File: src/rtl/alu_cmd_driver.sv
`default_nettype none
// ============================================================================
// Module   : alu_cmd_driver
// Purpose  : Initiator side of the ALU operand/result interface. Accepts one
//            command at a time over a valid/ready channel, registers the
//            operands onto the combinational ALU inputs, holds them for a
//            multicycle settle window and captures result/carry into a
//            registered response channel with tag and error flag.
// Ports    : clk, rst (async, active-high)
//            cmd_valid/cmd_ready, cmd_opcode, cmd_a, cmd_b, cmd_shift, cmd_tag
//            alu_opcode, alu_input1, alu_input2, alu_shiftValue (to ALU)
//            alu_result, alu_carry (from ALU)
//            rsp_valid/rsp_ready, rsp_result, rsp_carry, rsp_tag, rsp_err
//            busy
// Revision : 1.0 - initial release
// ============================================================================
module alu_cmd_driver #(
    parameter int WIDTH      = 128,
    parameter int SHIFT_W    = 5,
    parameter int TAG_W      = 4,
    parameter int SETTLE     = 2,
    parameter int DIV_SETTLE = 8
) (
    input  logic               clk,
    input  logic               rst,
    input  logic               cmd_valid,
    output logic               cmd_ready,
    input  logic [3:0]         cmd_opcode,
    input  logic [WIDTH-1:0]   cmd_a,
    input  logic [WIDTH-1:0]   cmd_b,
    input  logic [SHIFT_W-1:0] cmd_shift,
    input  logic [TAG_W-1:0]   cmd_tag,
    output logic [3:0]         alu_opcode,
    output logic [WIDTH-1:0]   alu_input1,
    output logic [WIDTH-1:0]   alu_input2,
    output logic [SHIFT_W-1:0] alu_shiftValue,
    input  logic [WIDTH-1:0]   alu_result,
    input  logic               alu_carry,
    output logic               rsp_valid,
    input  logic               rsp_ready,
    output logic [WIDTH-1:0]   rsp_result,
    output logic               rsp_carry,
    output logic [TAG_W-1:0]   rsp_tag,
    output logic               rsp_err,
    output logic               busy
);

    localparam int CNT_W = (DIV_SETTLE > 1) ? $clog2(DIV_SETTLE) : 1;

    localparam logic [CNT_W-1:0] C_SET_LOAD = CNT_W'(SETTLE - 1);
    localparam logic [CNT_W-1:0] C_DIV_LOAD = CNT_W'(DIV_SETTLE - 1);

    localparam logic [3:0] C_OP_ADD = 4'd0;
    localparam logic [3:0] C_OP_SUB = 4'd1;
    localparam logic [3:0] C_OP_DIV = 4'd7;

    typedef enum logic [1:0] {
        ST_IDLE   = 2'd0,
        ST_SETTLE = 2'd1,
        ST_RESP   = 2'd2
    } state_t;

    state_t             state_q, state_d;
    logic [CNT_W-1:0]   cnt_q, cnt_d;
    logic               cmd_ready_q, cmd_ready_d;
    logic               busy_q, busy_d;
    logic [3:0]         alu_opcode_q, alu_opcode_d;
    logic [WIDTH-1:0]   alu_input1_q, alu_input1_d;
    logic [WIDTH-1:0]   alu_input2_q, alu_input2_d;
    logic [SHIFT_W-1:0] alu_shift_q, alu_shift_d;
    logic [TAG_W-1:0]   tag_q, tag_d;
    logic               err_q, err_d;
    logic               rsp_valid_q, rsp_valid_d;
    logic [WIDTH-1:0]   rsp_result_q, rsp_result_d;
    logic               rsp_carry_q, rsp_carry_d;
    logic [TAG_W-1:0]   rsp_tag_q, rsp_tag_d;
    logic               rsp_err_q, rsp_err_d;

    always_comb begin
        state_d      = state_q;
        cnt_d        = cnt_q;
        alu_opcode_d = alu_opcode_q;
        alu_input1_d = alu_input1_q;
        alu_input2_d = alu_input2_q;
        alu_shift_d  = alu_shift_q;
        tag_d        = tag_q;
        err_d        = err_q;
        rsp_valid_d  = rsp_valid_q;
        rsp_result_d = rsp_result_q;
        rsp_carry_d  = rsp_carry_q;
        rsp_tag_d    = rsp_tag_q;
        rsp_err_d    = rsp_err_q;

        case (state_q)
            ST_IDLE: begin
                if (cmd_valid && cmd_ready_q) begin
                    alu_opcode_d = cmd_opcode;
                    alu_input1_d = cmd_a;
                    alu_input2_d = cmd_b;
                    alu_shift_d  = cmd_shift;
                    tag_d        = cmd_tag;
                    // Error is decided from the command itself so it does not
                    // depend on anything the ALU returns.
                    err_d        = ((cmd_opcode == C_OP_DIV) && (cmd_b == '0)) ||
                                   cmd_opcode[3];
                    cnt_d        = (cmd_opcode == C_OP_DIV) ? C_DIV_LOAD : C_SET_LOAD;
                    state_d      = ST_SETTLE;
                end
            end
            ST_SETTLE: begin
                if (cnt_q == '0) begin
                    // Illegal opcodes (8-15) never expose whatever the ALU drives.
                    rsp_result_d = alu_opcode_q[3] ? '0 : alu_result;
                    rsp_carry_d  = ((alu_opcode_q == C_OP_ADD) ||
                                    (alu_opcode_q == C_OP_SUB)) ? alu_carry : 1'b0;
                    rsp_err_d    = err_q;
                    rsp_tag_d    = tag_q;
                    rsp_valid_d  = 1'b1;
                    state_d      = ST_RESP;
                end else begin
                    cnt_d = cnt_q - CNT_W'(1);
                end
            end
            ST_RESP: begin
                if (rsp_ready) begin
                    rsp_valid_d = 1'b0;
                    state_d     = ST_IDLE;
                end
            end
            default: begin
                state_d = ST_IDLE;
            end
        endcase

        // Both flags are registered copies of the next state so they line up
        // with the state register without any output decode.
        cmd_ready_d = (state_d == ST_IDLE);
        busy_d      = (state_d != ST_IDLE);
    end

    always_ff @(posedge clk or posedge rst) begin
        if (rst) begin
            state_q      <= ST_IDLE;
            cnt_q        <= '0;
            cmd_ready_q  <= 1'b0;
            busy_q       <= 1'b0;
            alu_opcode_q <= '0;
            alu_input1_q <= '0;
            alu_input2_q <= '0;
            alu_shift_q  <= '0;
            tag_q        <= '0;
            err_q        <= 1'b0;
            rsp_valid_q  <= 1'b0;
            rsp_result_q <= '0;
            rsp_carry_q  <= 1'b0;
            rsp_tag_q    <= '0;
            rsp_err_q    <= 1'b0;
        end else begin
            state_q      <= state_d;
            cnt_q        <= cnt_d;
            cmd_ready_q  <= cmd_ready_d;
            busy_q       <= busy_d;
            alu_opcode_q <= alu_opcode_d;
            alu_input1_q <= alu_input1_d;
            alu_input2_q <= alu_input2_d;
            alu_shift_q  <= alu_shift_d;
            tag_q        <= tag_d;
            err_q        <= err_d;
            rsp_valid_q  <= rsp_valid_d;
            rsp_result_q <= rsp_result_d;
            rsp_carry_q  <= rsp_carry_d;
            rsp_tag_q    <= rsp_tag_d;
            rsp_err_q    <= rsp_err_d;
        end
    end

    assign cmd_ready      = cmd_ready_q;
    assign busy           = busy_q;
    assign alu_opcode     = alu_opcode_q;
    assign alu_input1     = alu_input1_q;
    assign alu_input2     = alu_input2_q;
    assign alu_shiftValue = alu_shift_q;
    assign rsp_valid      = rsp_valid_q;
    assign rsp_result     = rsp_result_q;
    assign rsp_carry      = rsp_carry_q;
    assign rsp_tag        = rsp_tag_q;
    assign rsp_err        = rsp_err_q;

endmodule
`default_nettype wire

File: config.mk
export PLATFORM = asap7
export DESIGN_NAME = alu_cmd_driver
export DESIGN_NICKNAME = d
export VERILOG_FILES = /design/src/rtl/alu_cmd_driver.sv
export SDC_FILE = /design/constraint.sdc
export NUM_CORES = 1
export LEC_CHECK = 0
export ABC_AREA = 1
export BUFFER_PORTS_ARGS = -buffer_cell BUFx2_ASAP7_75t_R
export CAP_MARGIN = 30
export CORE_ASPECT_RATIO = 0.9
export CORE_MARGIN = 3
export CORE_UTILIZATION = 51
export CORNER = TC
export CTS_BUF_LIST = BUFx4_ASAP7_75t_R BUFx8_ASAP7_75t_R BUFx16f_ASAP7_75t_R
export DETAILED_ROUTE_END_ITERATION = 8
export PLACE_DENSITY = 0.84
export SLEW_MARGIN = 10
export SYNTH_ARGS = -nofsm -noshare
export SYNTH_HDL_FRONTEND = slang
export SYNTH_SLANG_ARGS = --single-unit
File: constraint.sdc
# times in ps, capacitances in fF
create_clock -name clk -period 1720 [get_ports clk]
set_clock_uncertainty 10 [all_clocks]
set_input_delay 258 -clock clk [delete_from_list [all_inputs] [get_ports clk]]
set_output_delay 258 -clock clk [all_outputs]
set_load 5 [all_outputs]
==> impl_metrics.env <==
export IMPL_status="finished with violations"
export IMPL_violations="slew limit"
export IMPL_viasPerCell=6.662
export IMPL_synth_area_um2=267.5
export IMPL_ioPinCount=804
export IMPL_drv_slew=127
export IMPL_grt_pass1_wl_um=13040
export IMPL_drc_errors=0
export IMPL_grt_ovfl_total=0
export IMPL_drv_cap=0
export IMPL_tightest_slew_ps=514.6
export IMPL_cts_hold_fix_buffers=0
export IMPL_whs_ps=48.41
export IMPL_yosysWarnings=1
export IMPL_cts_buffers=22
export IMPL_numPortBuffers=803
export IMPL_yosys_top_cells_area="DFFASRHQNx1 58%, AO21x1 13%, AND2x2 7.9%, INVx1 7.2%, AND3x1 4.4%"
export IMPL_clkLatencyLatePin_ps=94
export IMPL_final_cells=3232
export IMPL_synth_top_area_share_pct=58.38
export IMPL_place_gp_congestion=0.6028
export IMPL_synth_ff_type="DFFASRHQNx1"
export IMPL_clock_sinks=412
export IMPL_grt_max_degree=155
export IMPL_cp_data_arrival_time_ps=679
export IMPL_nNetsFinal=3461
export IMPL_cts_resized=0
export IMPL_crit_path_end_kind="flip-flop"
export IMPL_worstHoldPathType="reg2reg"
export IMPL_routed_wl_um=9496
export IMPL_placed_cell_area_um2=343.1
export IMPL_clockBufferDepth=3
export IMPL_worstSetupStartpointType="input pin"
export IMPL_crit_type="in2reg"
export IMPL_rsz0062_at_grt="no"
export IMPL_root_buffer="BUFx8"
export IMPL_rows=79
export IMPL_yosysTopAreaCell="DFFASRHQNx1"
export IMPL_coreArea_um2=513.7
export IMPL_hpwl_um=7862
export IMPL_cts_htree_levels=1
export IMPL_finalWorstSetupSlack_ps=1100
export IMPL_fin_area_um2=353.8
export IMPL_drtIter0Drc=654
export IMPL_die_area_um2=835.7
export IMPL_max_freq_mhz=1613
export IMPL_via_count=21530
export IMPL_final_antenna_net_count=0
export IMPL_power_density_nw_per_um2=4325
export IMPL_min_period_ps=620.0
export IMPL_cp_max_fo=107
export IMPL_drive_gt1_share_pct=36.43
export IMPL_period_share_pct=36.05
export IMPL_wl_per_cell_um=2.938
export IMPL_synthDistinctLibCells=22
export IMPL_synth_async_reset_ratio_pct=100.0
export IMPL_p_leak_nw=237.7
export IMPL_avgSynthCellArea_um2=0.1406
export IMPL_slew_headroom_pct=-60.81
export IMPL_r2r_slack_ps=1177
export IMPL_tns_ps=0
export IMPL_synthCells=1902
export IMPL_cts_tree="built"
export IMPL_grt_pass1_vias=19660
export IMPL_die_height_um=27.73
export IMPL_gr_usage_all_layers_pct=12.95
export IMPL_start_util_pct=52.07
export IMPL_syn_to_final_growth_pct=32.25
export IMPL_place_inst=3187
export IMPL_cts_setup_buffers=0
export IMPL_setup_viol=0
export IMPL_ys_seq_elements=412
export IMPL_hold_viol=0
export IMPL_antenna_cells=0
export IMPL_clkTransAtPathRegs_ps=17
export IMPL_first_pass_iters=4
export IMPL_dp_slack_ps=1019
export IMPL_ys_seq_area_share_pct=58.38
export IMPL_peakVddDrop_mv=1.912
export IMPL_crit_required_ps=1779
export IMPL_die_x_um=30.14
==> worst max-delay path, stage by stage <==
cell     delay [ps]
BUFx2            19
NAND3x2          67
BUFx6f           62
BUFx3            86
BUFx16f          42
AND2x2           33
AO21x1           16
==> Yosys cell counts, types with 4 or more instances <==
| library cell | instances |
|---|---|
| NOR2x1 | 99 |
| AND2x2 | 243 |
| OA21x2 | 4 |
| AO21x1 | 405 |
| NAND3x1 | 9 |
| BUFx2 | 82 |
| AND4x1 | 4 |
| AND3x1 | 135 |
| DFFASRHQNx1 | 412 |
| OAI21x1 | 6 |
| BUFx3 | 18 |
| NAND2x1 | 33 |
| INVx1 | 439 |
==> logic make-up after synthesis <==
kind of cell,after synthesis,share of synthesized area (%)
DFF,412,58.38
other,1,0.01635
and+or+nand+nor,530,17.81
buffers and inverters,544,10.14
AOI/OAI and AO/OA,415,13.66
==> path summary, 6_finish.rpt <==
| path | depth (start not counted) | startpoint | to |
|---|---|---|---|
| setup / recovery | 7 | cmd_valid | alu_input2[16]$_DFFE_PP0P_ |
| hold / removal | 1 | rsp_valid$_DFFE_PP0P_ | rsp_valid$_DFFE_PP0P_ |
| setup reg to reg | 7 | state_q[0]$_DFF_PP0_ | alu_input2[16]$_DFFE_PP0P_ |
| hold reg to reg | 1 | rsp_valid$_DFFE_PP0P_ | rsp_valid$_DFFE_PP0P_ |
| max in group asynchronous | 6 | rst | tag_q[1]$_DFFE_PP0P_ |
| min in group asynchronous | 2 | rst | alu_input1[84]$_DFFE_PP0P_ |
==> report_power, final <==
group	leakage, nW	total [W]	switching (W)	internal [W]
Combinational	156	0.000849	0.000521	0.000327
Clock	12.9	0.000195	0.0000978	0.0000969
Sequential	68.4	0.000487	0.0000394	0.000447
Total	238	0.00153	0.000658	0.000872
==> cell type report <==
class                   count  area [µm²]
well taps                 158       4.607
clock buffers              30       7.800
fillers                  2519       159.9
flip-flops and latches    412       156.2
tie cells                 412       18.02
clock inverters             9      0.9623
multi-input cells         945       84.17
inverters                 443       19.55
repair buffers            823       62.50
==> per-layer routing <==
metal,vias to the layer above,track usage [%],routed length [µm]
M1,7645,-,-
M2,11130,22.57,2368
M3,2210,21.86,3717
M4,540,12.18,2207
M5,4,8.781,1199
M6,0,0,3
M7,-,0,0
==> registers in the layout, indices dropped and copies added (netlist names) <==
name            flops
alu_opcode          4
cnt_q               3
state_q             2
tag_q               4
alu_input2        128
cmd_ready           1
alu_shiftValue      5
rsp_result        128
rsp_valid           1
alu_input1        128
busy                1
rsp_carry           1
rsp_err             1
err_q               1
rsp_tag             4
==> cell usage in the layout, fill, tap and decap left out, types with 2 or more instances in the layout <==
| master | n |
|---|---|
| AND3x1 | 135 |
| BUFx4 | 5 |
| NOR2x1 | 99 |
| INVx4 | 6 |
| AND2x2 | 243 |
| OAI21x1 | 6 |
| AO21x1 | 405 |
| AND2x4 | 2 |
| TIEHIx1 | 412 |
| BUFx8 | 5 |
| INVx1 | 438 |
| BUFx3 | 8 |
| OA21x2 | 4 |
| INVx2 | 3 |
| NOR2x2 | 2 |
| BUFx2 | 803 |
| BUFx6f | 3 |
| DFFASRHQNx1 | 412 |
| BUFx16f | 26 |
| AND4x1 | 4 |
| NAND3x1 | 9 |
| NAND2x1 | 33 |
| INVx3 | 3 |
==> per-stage QoR <==
step                utilization [%]  power, W
floorplan                         -  0.001114
global placement              66.65  0.001326
detailed placement            66.78  0.001339
CTS                           68.49  0.001531
global route                  68.87  0.001577
finish                        68.87  0.001530
No activity file was read; power rests on OpenSTA's default activity.
